[src/rtl/cpu_run_ctrl_pkg.sv]
// Shared types for the CPU run controller: FSM state encoding, run-status
// codes and the exit-status priority encoder.
package cpu_run_ctrl_pkg;

  localparam int unsigned STATUS_W = 2;

  typedef enum logic [1:0] {
    IDLE = 2'b00,
    HOLD = 2'b01,
    RUN  = 2'b10,
    DONE = 2'b11
  } state_e;

  localparam logic [STATUS_W-1:0] ST_NONE    = 2'b00;
  localparam logic [STATUS_W-1:0] ST_HALT    = 2'b01;
  localparam logic [STATUS_W-1:0] ST_TIMEOUT = 2'b10;
  localparam logic [STATUS_W-1:0] ST_ABORT   = 2'b11;

  // Resolve simultaneous run-exit causes: abort > halt > timeout.
  function automatic logic [STATUS_W-1:0] exit_status(input logic abort_i,
                                                      input logic halt_i,
                                                      input logic timeout_i);
    if (abort_i)        return ST_ABORT;
    else if (halt_i)    return ST_HALT;
    else if (timeout_i) return ST_TIMEOUT;
    else                return ST_NONE;
  endfunction

endpackage

[src/rtl/cpu_run_ctrl_pc_stall.sv]
// pc_stall_detector: flags a program halt when the CPU PC stays unchanged for
// HALT_REPEAT consecutive valid samples (a PC self-loop).
// Ports:
//   clock, reset  rising-edge clock, async active-high reset
//   clr           synchronous clear; held high whenever the CPU is not running
//   pc, pc_valid  observed program counter and its qualifier
//   halt          combinational: this cycle's sample completes the repeat run
module pc_stall_detector #(
  parameter int unsigned PC_W        = 32,
  parameter int unsigned HALT_REPEAT = 2
) (
  input  logic            clock,
  input  logic            reset,
  input  logic            clr,
  input  logic [PC_W-1:0] pc,
  input  logic            pc_valid,
  output logic            halt
);

  localparam int unsigned SAME_W = $clog2(HALT_REPEAT) + 1;
  localparam logic [SAME_W-1:0] SAME_TARGET = SAME_W'(HALT_REPEAT - 1);

  logic [PC_W-1:0]   last_pc_q,  last_pc_d;
  logic              last_vld_q, last_vld_d;
  logic [SAME_W-1:0] same_cnt_q, same_cnt_d;

  // Repeat counting; last_vld keeps the first sample after a clear from
  // matching the cleared last_pc (a CPU restarting at PC 0 is not a halt).
  always_comb begin
    last_pc_d  = last_pc_q;
    last_vld_d = last_vld_q;
    same_cnt_d = same_cnt_q;
    if (clr) begin
      last_pc_d  = '0;
      last_vld_d = 1'b0;
      same_cnt_d = '0;
    end else if (pc_valid) begin
      if (last_vld_q && (pc == last_pc_q)) begin
        if (same_cnt_q < SAME_TARGET) same_cnt_d = same_cnt_q + SAME_W'(1);
      end else begin
        same_cnt_d = '0;
        last_pc_d  = pc;
        last_vld_d = 1'b1;
      end
    end
  end

  assign halt = !clr && (same_cnt_d >= SAME_TARGET);

  always_ff @(posedge clock or posedge reset) begin
    if (reset) begin
      last_pc_q  <= '0;
      last_vld_q <= 1'b0;
      same_cnt_q <= '0;
    end else begin
      last_pc_q  <= last_pc_d;
      last_vld_q <= last_vld_d;
      same_cnt_q <= same_cnt_d;
    end
  end

endmodule

[src/rtl/cpu_run_ctrl.sv]
// cpu_run_ctrl: drives the MIPS CPU active-low reset through a programmable
// hold, counts run cycles and ends the run on halt, timeout or abort.
// Ports:
//   clock, reset       rising-edge clock, async active-high reset
//   start, abort       1-cycle control pulses
//   pc, pc_valid       observed CPU program counter
//   cpu_rst_n          active-low CPU reset (registered)
//   running, done      run / finished flags (registered)
//   status             exit cause, valid while done=1
//   cycle_cnt          saturating RUN-cycle count, frozen in DONE
module cpu_run_ctrl
  import cpu_run_ctrl_pkg::*;
#(
  parameter int unsigned RST_HOLD_CYCLES = 2,
  parameter int unsigned MAX_CYCLES      = 8,
  parameter int unsigned CNT_W           = 16,
  parameter int unsigned PC_W            = 32,
  parameter int unsigned HALT_REPEAT     = 2
) (
  input  logic                clock,
  input  logic                reset,
  input  logic                start,
  input  logic                abort,
  input  logic [PC_W-1:0]     pc,
  input  logic                pc_valid,
  output logic                cpu_rst_n,
  output logic                running,
  output logic                done,
  output logic [STATUS_W-1:0] status,
  output logic [CNT_W-1:0]    cycle_cnt
);

  localparam int unsigned HOLD_W = $clog2(RST_HOLD_CYCLES + 1);
  localparam logic [HOLD_W-1:0] HOLD_LAST = HOLD_W'(RST_HOLD_CYCLES - 1);

  state_e              state_q;
  logic [HOLD_W-1:0]   hold_cnt_q;
  logic                cpu_rst_n_q;
  logic                running_q;
  logic                done_q;
  logic [STATUS_W-1:0] status_q;
  logic [CNT_W-1:0]    cycle_cnt_q;

  logic [CNT_W-1:0]    cycle_cnt_d;
  logic                halt_c;
  logic                timeout_c;
  logic                stall_clr_c;

  // Stall detector only observes the PC while the CPU is out of reset.
  assign stall_clr_c = (state_q != RUN);

  pc_stall_detector #(
    .PC_W        (PC_W),
    .HALT_REPEAT (HALT_REPEAT)
  ) u_stall (
    .clock    (clock),
    .reset    (reset),
    .clr      (stall_clr_c),
    .pc       (pc),
    .pc_valid (pc_valid),
    .halt     (halt_c)
  );

  // Saturating increment; timeout compares the post-increment count.
  assign cycle_cnt_d = (cycle_cnt_q == {CNT_W{1'b1}}) ? cycle_cnt_q
                                                      : cycle_cnt_q + CNT_W'(1);
  assign timeout_c   = (MAX_CYCLES != 0) && (64'(cycle_cnt_d) == 64'(MAX_CYCLES));

  // Run sequencer with registered outputs.
  always_ff @(posedge clock or posedge reset) begin
    if (reset) begin
      state_q     <= IDLE;
      hold_cnt_q  <= '0;
      cpu_rst_n_q <= 1'b0;
      running_q   <= 1'b0;
      done_q      <= 1'b0;
      status_q    <= ST_NONE;
      cycle_cnt_q <= '0;
    end else begin
      case (state_q)
        IDLE: begin
          if (start) begin
            state_q     <= HOLD;
            hold_cnt_q  <= '0;
            cycle_cnt_q <= '0;
          end
        end
        HOLD: begin
          if (abort) begin
            state_q     <= DONE;
            done_q      <= 1'b1;
            status_q    <= ST_ABORT;
            cycle_cnt_q <= '0;
          end else if (hold_cnt_q == HOLD_LAST) begin
            state_q     <= RUN;
            cpu_rst_n_q <= 1'b1;
            running_q   <= 1'b1;
            cycle_cnt_q <= '0;
          end else begin
            hold_cnt_q <= hold_cnt_q + HOLD_W'(1);
          end
        end
        RUN: begin
          cycle_cnt_q <= cycle_cnt_d;
          if (abort || halt_c || timeout_c) begin
            state_q     <= DONE;
            cpu_rst_n_q <= 1'b0;
            running_q   <= 1'b0;
            done_q      <= 1'b1;
            status_q    <= exit_status(abort, halt_c, timeout_c);
          end
        end
        DONE: begin
          // start outranks a coincident abort; abort alone is ignored here.
          if (start) begin
            state_q     <= HOLD;
            hold_cnt_q  <= '0;
            done_q      <= 1'b0;
            status_q    <= ST_NONE;
            cycle_cnt_q <= '0;
          end
        end
        default: state_q <= IDLE;
      endcase
    end
  end

  assign cpu_rst_n = cpu_rst_n_q;
  assign running   = running_q;
  assign done      = done_q;
  assign status    = status_q;
  assign cycle_cnt = cycle_cnt_q;

endmodule
[config.mk]
export PLATFORM = asap7
export DESIGN_NAME = cpu_run_ctrl
export DESIGN_NICKNAME = d
export VERILOG_FILES = /design/src/rtl/cpu_run_ctrl_pkg.sv /design/src/rtl/cpu_run_ctrl_pc_stall.sv /design/src/rtl/cpu_run_ctrl.sv
export SDC_FILE = /design/constraint.sdc
export NUM_CORES = 1
export LEC_CHECK = 0
export BUFFER_PORTS_ARGS = -buffer_cell BUFx3_ASAP7_75t_R
export CAP_MARGIN = 30
export CORE_MARGIN = 3
export CORE_UTILIZATION = 36
export CORNER = BC
export CTS_BUF_LIST = BUFx2_ASAP7_75t_R
export DETAILED_ROUTE_END_ITERATION = 16
export PLACE_DENSITY = 0.58
export SLEW_MARGIN = 15
export SYNTH_ARGS = -nofsm -noshare
export SYNTH_HDL_FRONTEND = slang
export SYNTH_SLANG_ARGS = --single-unit
[constraint.sdc]
# times in ps, capacitances in fF
create_clock -name clock -period 260 [get_ports clock]
set_input_delay 13 -clock clock [delete_from_list [all_inputs] [get_ports clock]]
set_output_delay 13 -clock clock [all_outputs]
set_load 1 [all_outputs]
# Yosys cells after proc, flatten, opt, wreduce, memory -nomap -nowiden
# Index checks and enable logic that the tools add are counted.
[op_classes] n_addsub=3 order_cmp=2 eq_ne=17 n_mux=38 n_reduce_logical=17
[ops] op="two-way mux 32 bit" count=3
[ops] op="two-way mux 16 bit" count=4
[ops] op="case mux 16 bit (3 select lines)" count=1
[ops] op="== test 32 bit" count=1
[ops] op="two-way mux 2 bit" count=16
[ops] op="adder 16 x 1 -> 16 bit, second input constant" count=1
[ops] op="== test 16 bit, second input constant" count=1
[ops] op="== test 16 x 4 -> 1 bit, second input constant" count=1
[ops] op="inequality test 2 bit, second input constant" count=7
[ops] op="case mux 2 bit (3 select lines)" count=2
[ops] op="AND reduction 4 bit" count=3
[ops] op="two-way mux 1 bit" count=9
[ops] op="nonzero test 2 bit" count=3
[ops] op="adder 2 x 1 -> 2 bit, second input constant" count=2
[ops] op="== test 2 x 1 -> 1 bit, second input constant" count=2
[ops] op="== test 2 bit, second input constant" count=2
[ops] op="inequality test 2 x 1 -> 1 bit, second input constant" count=2
[ops] op="case mux 2 bit (2 select lines)" count=1
[ops] op="AND reduction 2 bit" count=2
[ops] op="inequality test 3 bit, second input constant" count=1
[ops] op="case mux 1 bit (3 select lines)" count=1
[ops] op="AND reduction 3 bit" count=1
[ops] op="nonzero test 3 bit" count=1
[ops] op=">= comparator 2 x 1 -> 1 bit, second input constant" count=1
[ops] op="7 further kinds" count=9
[totals] register_bits=59 input_bits=37

# Depth between registers and ports, before layout
# Gate-level depths: netlist of run 1.
[depth] depth_word=11 ltp_mapped=8 ltp_nobuf=7

# Cells and area by module
# A second synthesis of run 1 with hierarchy kept.
[unflattened] cells_unflattened=541 area_unflattened_um2=69.357
[modules_own_cells] module="pc_stall_detector" instances=1 cells_per_inst=371 area_per_inst_um2=46.539 seq_area_each_um2=13.268
[modules_own_cells] module="cpu_run_ctrl" instances=1 cells_per_inst=170 area_per_inst_um2=22.818 seq_area_each_um2=9.098

# Worst setup path before layout of run 1
# No wires, ideal clock.
[synth_path] path_kind="register to register" from="register cycle_cnt_q[3], in the netlist cycle_cnt[3]" to="register done_q, in the netlist done" setup_ps=15.1 t_arrival_ps=230.4 path_slack_ps=14.6 path_stages_with_launch=9 path_cell_list="DFFASRHQNx1 -> OR5x1 -> BUFx3 -> OR4x2 -> AOI21x1 -> AOI22x1 -> OR5x1 -> AND3x1 -> AOI21x1"
[synth_via] elab_chain_len=6 word_cells_on_any_way=7
[synth_lines] element="start, declared" line="cpu_run_ctrl.sv:42" source="logic [CNT_W-1:0] cycle_cnt_q;"
[synth_lines] element="start signal, assigned" line="cpu_run_ctrl.sv:104" source="cycle_cnt_q <= cycle_cnt_d;"
[synth_lines] element="adder 16 x 1 -> 16 bit or == test 16 bit (tied branches)" line="cpu_run_ctrl.sv:66, cpu_run_ctrl.sv:65"
[synth_lines] element="two-way mux 16 bit *" line="cpu_run_ctrl.sv:65" source="assign cycle_cnt_d = (cycle_cnt_q == {CNT_W{1'b1}}) ? cycle_cnt_q"
[synth_lines] element="== test 16 x 4 -> 1 bit *" line="cpu_run_ctrl.sv:67" source="assign timeout_c = (MAX_CYCLES != 0) && (64'(cycle_cnt_d) == 64'(MAX_CYCLES));"
[synth_lines] element="logical OR 1 bit *" line="cpu_run_ctrl.sv:105" source="if (abort || halt_c || timeout_c) begin"
[synth_lines] element="inequality test 2 bit (no line) *"
[synth_lines] element="AND reduction 4 bit (no line) *"
[synth_lines] element="end signal, assigned" line="cpu_run_ctrl.sv:76" source="done_q <= 1'b0;"
[synth_lines] element="end signal, assigned" line="cpu_run_ctrl.sv:109" source="done_q <= 1'b1;"
[synth_lines] element="end signal, assigned" line="cpu_run_ctrl.sv:118" source="done_q <= 1'b0;"
[synth_lines] element="end, declared" line="cpu_run_ctrl.sv:40" source="logic done_q;"
# Every way passes the cells marked *; elsewhere a longest branch is shown, timed or not.
# A chain may end at the register's enable or synchronous reset.

# Final worst setup path of run 1
[layout_path] from="register cycle_cnt_q[4], in the netlist cycle_cnt[4]" to="register state_q[0]"
[layout_via] elab_chain_len=6 word_cells_on_any_way=7
[layout_lines] element="adder 16 x 1 -> 16 bit or == test 16 bit (tied branches)" line="cpu_run_ctrl.sv:66, cpu_run_ctrl.sv:65"
[layout_lines] element="two-way mux 16 bit *" line="cpu_run_ctrl.sv:65"
[layout_lines] element="== test 16 x 4 -> 1 bit *" line="cpu_run_ctrl.sv:67"
[layout_lines] element="logical OR 1 bit *" line="cpu_run_ctrl.sv:105"
[layout_lines] element="inequality test 2 bit (no line) *"
[layout_lines] element="AND reduction 3 bit (no line) *"
[layout_lines] element="end signal, assigned" line="cpu_run_ctrl.sv:72" source="state_q <= IDLE;"
[layout_lines] element="end signal, assigned" line="cpu_run_ctrl.sv:106" source="state_q <= DONE;"
[layout_lines] element="end signal, assigned" line="cpu_run_ctrl.sv:116" source="state_q <= HOLD;"
[layout_lines] element="end, declared" line="cpu_run_ctrl.sv:36" source="state_e state_q;"
# Marked as above.

==> flow_metrics.py, run 1 <==
metrics = {
    "run_status": {
        "status": "complete, but fails checks",
        "violations": "hold timing",
    },
    "floorplanning": {
        "ioPinCount": 58,
        "die_h_um": 18.0,
        "die_x_um": 18.0,
        "coreArea_um2": 139,
        "start_util": 0.374,
        "num_rows": 43,
        "dieArea_um2": 324,
    },
    "clocking": {
        "clk_pin_slew_ps": 20,
        "clock-root-buffer": "BUFx2",
        "numCtsBuffers": 9,
        "clk_latency_ps": 46,
        "cts_resized": 0,
        "numClockSinks": 59,
        "h-tree-depth": 3,
        "clockBufferDepth": 2,
        "cts_tree": "built",
    },
    "placement": {
        "hpwl_um": 903,
        "routabilityCongestion": 0.524,
        "io_buffers": 57,
    },
    "layout": {
        "antenna_cells": 0,
        "area_delta_synth_final_pct": 31.3,
        "drive_above_1_share": 0.448,
        "n_fill_cell": 752,
        "final_nets": 584,
    },
    "min_path": {
        "hp-class": "input port to asynchronous set/reset pin",
    },
    "sta": {
        "fmax_ghz": 3.98,
        "slew_headroom": 0.480,
        "rsz0062_at_grt": "no",
        "period_minus_slack_ps": 251,
        "finalCritPeriodShare": 0.966,
        "finalSetupViolations": 0,
        "worstMarginPinSlew_ps": 166,
        "fin_skew_ps": 4.44,
        "final-max-slew-violation-count": 0,
        "holdWs_ps": -4.20,
        "setup_tns_ps": 0,
        "hold_viol_final": 4,
    },
    "synthesis": {
        "yosys.area.top_type_share": 0.431,
        "synth_area_leaders": "DFFASRHQNx1 (43%), OA211x2 (7.9%), NAND2x1 (7.4%), XNOR2x2 (5.3%), AO21x1 (4.7%)",
        "synth.distinct_cells": 34,
        "syn_inst": 354,
        "synth_largest_area_cell": "DFFASRHQNx1",
        "yosys_warnings": 1,
        "syn-cell-area_um2": 51.9,
        "syn_area_per_cell_um2": 0.147,
        "ys_seq_area_frac": 0.431,
        "async_flop_share": 1.00,
        "ys_ff_latch": 59,
        "dominantRegCellSynth": "DFFASRHQNx1",
    },
    "global_route": {
        "m2_usage": 0.0986,
        "busiest_layer": "M2",
        "m3_usage": 0.0900,
        "grt.m4_usage": 0.0193,
        "overflow": 0,
        "grt_pass1_wl_um": 1960,
        "grt_pass1_vias": 3946,
        "grt_usage": 0.0472,
        "grt_max_degree": 60,
    },
    "setup_path": {
        "worstPathRequired_ps": 292,
        "crit_arrival_ps": 283,
        "endpoint_kind": "flip-flop",
        "worstPathMaxFanout": 8,
        "startpoint_type": "flip-flop",
        "crit_type": "flip-flop to flip-flop",
        "r2r_slack_ps": 9,
    },
    "power_and_ir_drop": {
        "pwr-share-clk": 0.174,
        "seq_power_share": 0.335,
        "peakVddDrop_uv": 4020,
        "pwr_density_cell_mw_per_mm2": 15500,
        "total_power_w": 0.00105,
        "swShare": 0.405,
        "power.leakage_nw": 36.3,
        "comb_power_share": 0.492,
        "internal_power_w": 0.000626,
        "switchingPower_w": 0.000427,
    },
    "detailed_routing": {
        "wl_um": 1270,
        "m4_length_um": 106,
        "vias": 4195,
        "post_drt_wl_per_cell_um": 1.99,
        "drc": 0,
        "ant_nets": 0,
        "first_iter_violations": 128,
        "wl_m2_um": 478,
        "viasPerCell": 6.59,
        "dr.pass1.iters": 4,
        "wl_m3_um": 608,
    },
    "job": {
        "drv_cap": 0,
    },
}
registers in the layout (all words and copies together) (netlist names):
signal and count:
u_stall.last_pc_q 32, cycle_cnt 16, hold_cnt_q 2, state_q 2, status 2, u_stall.same_cnt_q 2, done 1, running 1
u_stall.last_vld_q 1
logic make-up (layout without fill, tap and decap cells):
group	count (synthesis)	after routing	synth area share
AO/OA/AOI/OAI	119	119	0.256
AND/OR/NAND/NOR	102	102	0.184
flip-flops	59	59	0.431
buffers and inverters	49	188	0.0534
XOR/XNOR	24	24	0.0742
other	1	59	0.000843
final timing paths:
kind                       cells past startpoint                                end                            from
max                                            7             state_q[0]$_DFFE_PP0P_        cycle_cnt[4]$_DFFE_PP0P_
min                                            3   u_stall.last_pc_q[6]$_DFFE_PP0P_                           reset
max reg2reg                                    7             state_q[0]$_DFFE_PP0P_        cycle_cnt[4]$_DFFE_PP0P_
min reg2reg                                    1     u_stall.last_vld_q$_DFFE_PP0P_  u_stall.last_vld_q$_DFFE_PP0P_
max in group asynchronous                      3  u_stall.last_pc_q[19]$_DFFE_PP0P_                           reset
min in group clock                             4  u_stall.last_pc_q[18]$_DFFE_PP0P_                          pc[18]
layer usage:
layer | vias up | share of wire
M7 | - | 0
M3 | 173 | 0.48
M5 | 2 | 0.057
M4 | 71 | 0.084
M6 | 0 | 0
M1 | 1591 | -
M2 | 2358 | 0.38
final cells by class:
class,count,area [µm²],area share
well taps,86,2.51,0.0368
flip-flops and latches,59,22.4,0.328
tie cells,59,2.58,0.0379
clock buffers,10,0.729,0.0107
clock inverters,5,0.292,0.00428
multi-input cells,245,26.7,0.392
inverters,30,1.31,0.0193
repair buffers,143,11.6,0.171
power by group through the flow:
stage	logic [W]	registers (W)	clock network, W
floorplan	0.000406	0.000359	0
detailed placement	0.000496	0.000360	0
global route	0.000544	0.000357	0.000200
finish	0.000518	0.000352	0.000183
global placement	0.000496	0.000359	0
CTS	0.000520	0.000352	0.000187
worst max-delay path, cell delays in order (launching register included):
cell         delay, ps
DFFASRHQNx1         49
OR5x1               52
NOR2x1              20
AND2x2              19
XNOR2x2             25
OR5x1               42
AND3x1              21
AOI21x1             10
timing repair:
item	CTS	global route
hold endpoints to repair	38	1
hold buffers	67	1
setup buffers	0	0
Yosys cell counts, drive strengths merged (10+ instances only):
cell type,number
AND3,11
AO21,30
BUF,19
DFFASRHQN,59
INV,30
NAND2,44
NOR2,11
OA21,13
OA211,35
OAI21,10
OR3,11
XNOR2,17
cells in the final DEF, fill, tap and decap left out, types with 11 or more instances in the layout:
cell type and n:
AND3x1 11, AO21x1 27, BUFx2 78, BUFx3 73, DFFASRHQNx1 59, INVx1 30, NAND2x1 44, NOR2x1 11
OA211x2 35, OA21x2 13, TIEHIx1 59, XNOR2x2 17
metrics by stage:
step	instance area, µm²	std cells	utilization	worst slack [ps]
after global routing	68.1	637	0.492	3.41
after global placement	62.1	554	0.448	15.2
final	68.1	637	0.492	8.87
after detailed placement	62.1	554	0.448	12.5
after CTS	68.0	636	0.491	8.84
after floorplan	54.4	412	-	14.6
Power figures use the tool's default switching activity.
==> run 2, diff against run 1 <==
--- a/config.mk
+++ b/config.mk
@@ -13,6 +13,7 @@
 export CTS_BUF_LIST = BUFx2_ASAP7_75t_R
 export DETAILED_ROUTE_END_ITERATION = 16
 export PLACE_DENSITY = 0.58
+export RECOVER_POWER = 25
 export SLEW_MARGIN = 15
 export SYNTH_ARGS = -nofsm -noshare
 export SYNTH_HDL_FRONTEND = slang
==> run 2 against run 1 <==
Effect of this change: die area unchanged; count of clock-buffer cells in the layout unchanged; sequential cell count unchanged; sequential power about the same; the flow now finishes without violations; final area about the same; worst setup slack unchanged; critical path depth unchanged; clock power about the same.
==> flow_metrics.py, run 2 (synthesis results as in run 1) <==
metrics = {
    "run_status": {
        "status": "finished clean",
    },
    "sta": {
        "finalSetupViolations": 0,
        "worstMarginPinSlew_ps": 220,
        "setup_tns_ps": 0,
        "finalCritPeriodShare": 0.966,
        "slew_headroom": 0.312,
        "rsz0062_at_grt": "no",
        "fmax_ghz": 3.98,
        "final-max-slew-violation-count": 0,
        "fin_skew_ps": 4.44,
        "hold_viol_final": 0,
        "period_minus_slack_ps": 251,
    },
    "detailed_routing": {
        "post_drt_wl_per_cell_um": 1.99,
        "ant_nets": 0,
        "vias": 4195,
        "dr.pass1.iters": 4,
        "first_iter_violations": 128,
        "viasPerCell": 6.59,
        "drc": 0,
        "wl_um": 1270,
    },
    "floorplanning": {
        "die_x_um": 18.0,
        "ioPinCount": 58,
        "num_rows": 43,
        "start_util": 0.374,
        "die_h_um": 18.0,
        "dieArea_um2": 324,
        "coreArea_um2": 139,
    },
    "clocking": {
        "clk_pin_slew_ps": 22,
        "clk_latency_ps": 46,
        "clock-root-buffer": "BUFx2",
        "cts_tree": "built",
        "clockBufferDepth": 2,
        "cts_setup_buffers": 0,
        "numCtsBuffers": 9,
        "h-tree-depth": 3,
        "numClockSinks": 59,
    },
    "layout": {
        "final_nets": 584,
        "post-route-cell-area_um2": 68.1,
        "antenna_cells": 0,
        "mostFrequentLayoutCell": "BUFx2",
        "layout_common_cells": "BUFx2 (80), BUFx3 (71), DFFASRHQNx1 (59), TIEHIx1 (59), NAND2x1 (44)",
        "area_delta_synth_final_pct": 31.3,
        "top_register": "u_stall.last_pc_q",
        "largest_register_ff_count": 32,
        "drive_above_1_share": 0.448,
    },
    "global_route": {
        "grt_max_degree": 60,
        "grt_usage": 0.0472,
        "grt_pass1_wl_um": 1960,
        "overflow": 0,
        "grt_pass1_vias": 3946,
    },
    "power_and_ir_drop": {
        "pwr-share-clk": 0.174,
        "seq_power_share": 0.335,
        "power.leakage_nw": 36.2,
        "comb_power_share": 0.491,
        "pwr_density_cell_mw_per_mm2": 15500,
        "switchingPower_w": 0.000427,
        "swShare": 0.406,
        "peakVddDrop_uv": 4020,
        "internal_power_w": 0.000626,
    },
    "min_path": {
        "hp-class": "input port to flip-flop",
    },
    "setup_path": {
        "worstPathMaxFanout": 8,
        "cp_cell_sequence": "OR5x1 -> NOR2x1 -> AND2x2 -> XNOR2x2 -> OR5x1 -> AND3x1 -> AOI21x1",
        "cp_common_cell": "OR5x1",
        "endpoint_kind": "flip-flop",
        "critPathBufInv": 0,
        "crit_type": "flip-flop to flip-flop",
        "crit_arrival_ps": 283,
        "cpPeakStageDelay_ps": 52,
        "crit_family": "simple AND/OR/NAND/NOR gates",
        "startpoint_type": "flip-flop",
        "worstPathRequired_ps": 292,
        "cp_slowest_cell": "OR5x1",
    },
    "placement": {
        "placed_area_um2": 62.1,
        "routabilityCongestion": 0.524,
        "hpwl_um": 903,
        "io_buffers": 57,
    },
    "job": {
        "drv_cap": 0,
    },
}
run 2: cell types whose count changed in the layout (fill, tap and decap cells not counted):
| cell | previous run | this run |
|---|---|---|
| BUFx2 | 78 | 80 |
| BUFx3 | 73 | 71 |
run 2: power by group through the flow:
stage	sequential [W]	clock (W)	combinational [W]
global placement	0.000359	0	0.000496
detailed placement	0.000360	0	0.000496
global route	0.000357	0.000200	0.000544
CTS	0.000352	0.000187	0.000520
finish	0.000352	0.000183	0.000517
floorplan	0.000359	0	0.000406
run 2: worst min-delay path: cells and delay by family:
| family | cells | cell delay [ps] |
|---|---|---|
| buffers and inverters | 3 | 35 |
| AO/OA/AOI/OAI | 1 | 21 |
run 2: repair_timing:
item	in CTS	in global routing
gates resized for setup	0	0
hold buffers	67	1
endpoints found under the hold margin	38	1
setup endpoints to repair	0	0
run 2: final cells by class:
type	instances	area, µm²
Clock buffer	10	0.729
Clock inverter	5	0.292
Fill cell	754	70.5
Inverter	30	1.31
Multi-Input combinational cell	245	26.7
Sequential cell	59	22.4
Tap cell	86	2.51
Tie cell	59	2.58
Timing Repair Buffer	143	11.6
run 2: stage by stage:
stage	instances	power, W	setup WS [ps]	util	hold WS (ps)
6_report	637	0.00105	8.87	0.491	8.93
5_1_grt	637	0.00110	3.41	0.491	4.11
4_1_cts	636	0.00106	8.84	0.491	0.529
3_5_place_dp	554	0.000856	12.5	0.448	35.5
3_3_place_gp	554	0.000855	15.2	0.448	35.4
2_1_floorplan	412	0.000764	14.6	-	23.5
run 2: worst paths after layout:
kind | from | endpoint | slack (ps) | cells past startpoint
setup / recovery | cycle_cnt[4]$_DFFE_PP0P_ | state_q[0]$_DFFE_PP0P_ | 9 | 7
hold / removal | pc[18] | u_stall.last_pc_q[18]$_DFFE_PP0P_ | 9 | 4
setup reg to reg | cycle_cnt[4]$_DFFE_PP0P_ | state_q[0]$_DFFE_PP0P_ | 9 | 7
hold reg to reg | u_stall.last_vld_q$_DFFE_PP0P_ | u_stall.last_vld_q$_DFFE_PP0P_ | 42 | 1
max in group asynchronous | reset | u_stall.last_pc_q[19]$_DFFE_PP0P_ | 193 | 3
min in group asynchronous | reset | u_stall.last_pc_q[6]$_DFFE_PP0P_ | 15 | 3
run 2: routing by layer:
metal | up-vias | global-route usage | wire length, µm
M6 | 0 | 0 | 0
M1 | 1591 | - | -
M7 | - | 0 | 0
M4 | 71 | 0.0193 | 106
M3 | 173 | 0.0900 | 608
M5 | 2 | 0.0234 | 72
M2 | 2358 | 0.0986 | 478
==> run 3, diff against run 2 <==
--- a/config.mk
+++ b/config.mk
@@ -13,7 +13,7 @@
 export CTS_BUF_LIST = BUFx2_ASAP7_75t_R
 export DETAILED_ROUTE_END_ITERATION = 16
 export PLACE_DENSITY = 0.58
-export RECOVER_POWER = 25
+export RECOVER_POWER = 50
 export SLEW_MARGIN = 15
 export SYNTH_ARGS = -nofsm -noshare
 export SYNTH_HDL_FRONTEND = slang
==> constraint.sdc (replaced) <==
# times in ps, capacitances in fF
create_clock -name clock -period 260 [get_ports clock]
set_input_delay 13 -clock clock [delete_from_list [all_inputs] [get_ports clock]]
set_output_delay 13 -clock clock [all_outputs]
set_load 2 [all_outputs]
==> run 3 against run 2 <==
Effect of this change: utilization is essentially flat; non-clock buffer count is the same; combinational power is essentially flat; worst setup slack is essentially flat; routed wire length is the same; critical path type unchanged; largest cell class unchanged.
==> flow_metrics.py, run 3 (synthesis results as in run 1) <==
metrics = {
    "floorplanning": {
        "die_x_um": 18.0,
        "die_h_um": 18.0,
        "ioPinCount": 58,
        "dieArea_um2": 324,
        "start_util": 0.374,
        "coreArea_um2": 139,
        "num_rows": 43,
    },
    "detailed_routing": {
        "wl_um": 1270,
        "drc": 0,
        "first_iter_violations": 128,
        "dr.pass1.iters": 4,
        "viasPerCell": 6.59,
        "ant_nets": 0,
        "vias": 4195,
        "post_drt_wl_per_cell_um": 1.99,
    },
    "power_and_ir_drop": {
        "pwr_density_cell_mw_per_mm2": 15500,
        "total_power_w": 0.00106,
        "peakVddDrop_uv": 4020,
        "power.leakage_nw": 36.1,
    },
    "layout": {
        "mostFrequentLayoutCell": "BUFx2",
        "layout_common_cells": "BUFx2 (83), BUFx3 (68), DFFASRHQNx1 (59), TIEHIx1 (59), NAND2x1 (44)",
        "area_delta_synth_final_pct": 31.2,
        "top_register": "u_stall.last_pc_q",
        "final_core_util": 0.491,
        "final_nets": 584,
        "drive_above_1_share": 0.448,
        "largest_register_ff_count": 32,
        "layout.cells.non_filler": 637,
        "antenna_cells": 0,
    },
    "sta": {
        "rsz0062_at_grt": "no",
        "worstMarginPinSlew_ps": 220,
        "fmax_ghz": 3.98,
        "final-max-slew-violation-count": 0,
        "finalCritPeriodShare": 0.966,
        "fin_skew_ps": 4.44,
        "holdWs_ps": 8.93,
        "hold_viol_final": 0,
        "period_minus_slack_ps": 251,
        "slew_headroom": 0.312,
        "finalSetupViolations": 0,
        "setup_tns_ps": 0,
    },
    "setup_path": {
        "r2r_slack_ps": 9,
        "critPathBufInv": 0,
        "worstPathMaxFanout": 8,
        "cp-startpoint": "cycle_cnt[4]$_DFFE_PP0P_",
        "crit_arrival_ps": 283,
        "r2r-end": "state_q[0]$_DFFE_PP0P_",
        "ff2ff_path_depth": 7,
        "cp_common_cell": "OR5x1",
        "cp_num_cells": 7,
        "crit_family": "simple AND/OR/NAND/NOR gates",
        "cp_cell_sequence": "OR5x1 -> NOR2x1 -> AND2x2 -> XNOR2x2 -> OR5x1 -> AND3x1 -> AOI21x1",
        "worstPathRequired_ps": 292,
        "startpoint_type": "flip-flop",
        "cp_slowest_cell": "OR5x1",
        "crit_type": "flip-flop to flip-flop",
        "cpPeakStageDelay_ps": 52,
        "endpoint_kind": "flip-flop",
        "r2r_start": "cycle_cnt[4]$_DFFE_PP0P_",
    },
    "global_route": {
        "grt_pass1_wl_um": 1960,
        "overflow": 0,
        "grt_usage": 0.0472,
        "grt_max_degree": 60,
        "grt_pass1_vias": 3946,
    },
    "placement": {
        "io_buffers": 57,
        "dp.cells": 554,
        "hpwl_um": 903,
        "routabilityCongestion": 0.524,
    },
    "min_path": {
        "hp-class": "input port to flip-flop",
        "hp-start": "pc[18]",
        "holdPathEnd": "u_stall.last_pc_q[18]$_DFFE_PP0P_",
        "whs_path_depth": 4,
    },
    "clocking": {
        "h-tree-depth": 3,
        "numClockSinks": 59,
        "clk_latency_ps": 46,
        "cts_tree": "built",
        "clockBufferDepth": 2,
        "numCtsBuffers": 9,
        "cts_resized": 0,
        "clk_pin_slew_ps": 22,
        "clock-root-buffer": "BUFx2",
    },
    "run_status": {
        "status": "finished clean",
    },
    "job": {
        "drv_cap": 0,
    },
}
## run 3: metrics by stage
| step | cell area (µm²) | setup slack [ps] |
|---|---|---|
| 2_1_floorplan | 54.4 | 14.6 |
| 3_3_place_gp | 62.1 | 15.2 |
| 3_5_place_dp | 62.1 | 12.5 |
| 4_1_cts | 68.0 | 8.84 |
| 5_1_grt | 68.0 | 3.41 |
| 6_report | 68.0 | 8.87 |
## run 3: report_power, final
group          leakage [nW]  internal (W)  total (W)  switching [W]
clock                 0.598     0.0000567   0.000183       0.000126
sequential             6.08      0.000303   0.000352      0.0000490
combinational          29.5      0.000263   0.000520       0.000258
total                  36.1      0.000623    0.00106       0.000433
## run 3: layer usage
layer / track usage / wire [µm] / vias to the layer above
M3: 0.0900 / 608 / 173
M2: 0.0986 / 478 / 2358
M6: 0 / 0 / 0
M7: 0 / 0 / -
M5: 0.0234 / 72 / 2
M4: 0.0193 / 106 / 71
M1: - / - / 1591
## run 3: worst register-to-register path, stage delays in order (launching register included)
cell	delay, ps
DFFASRHQNx1	49
OR5x1	52
NOR2x1	21
AND2x2	19
XNOR2x2	25
OR5x1	42
AND3x1	21
AOI21x1	10
## run 3: worst max path at each step
stage,end,slack [ps]
5_1_grt,state_q[0]$_DFFE_PP0P_,3
6_report,state_q[0]$_DFFE_PP0P_,9
3_3_place_gp,done$_DFFE_PP0P_,15
2_1_floorplan,done$_DFFE_PP0P_,15
4_1_cts,done$_DFFE_PP0P_,9
3_5_place_dp,done$_DFFE_PP0P_,13
## run 3: layout make-up
| cell class | count | area [µm²] |
|---|---|---|
| Fill cell | 753 | 70.5 |
| Multi-Input combinational cell | 245 | 26.7 |
| Sequential cell | 59 | 22.4 |
| Timing Repair Buffer | 143 | 11.6 |
| Tie cell | 59 | 2.58 |
| Tap cell | 86 | 2.51 |
| Inverter | 30 | 1.31 |
| Clock buffer | 10 | 0.729 |
| Clock inverter | 5 | 0.292 |
## run 3: repair_timing
action	CTS	global route
hold endpoints to repair	38	1
hold buffers	67	1
setup buffers	0	0
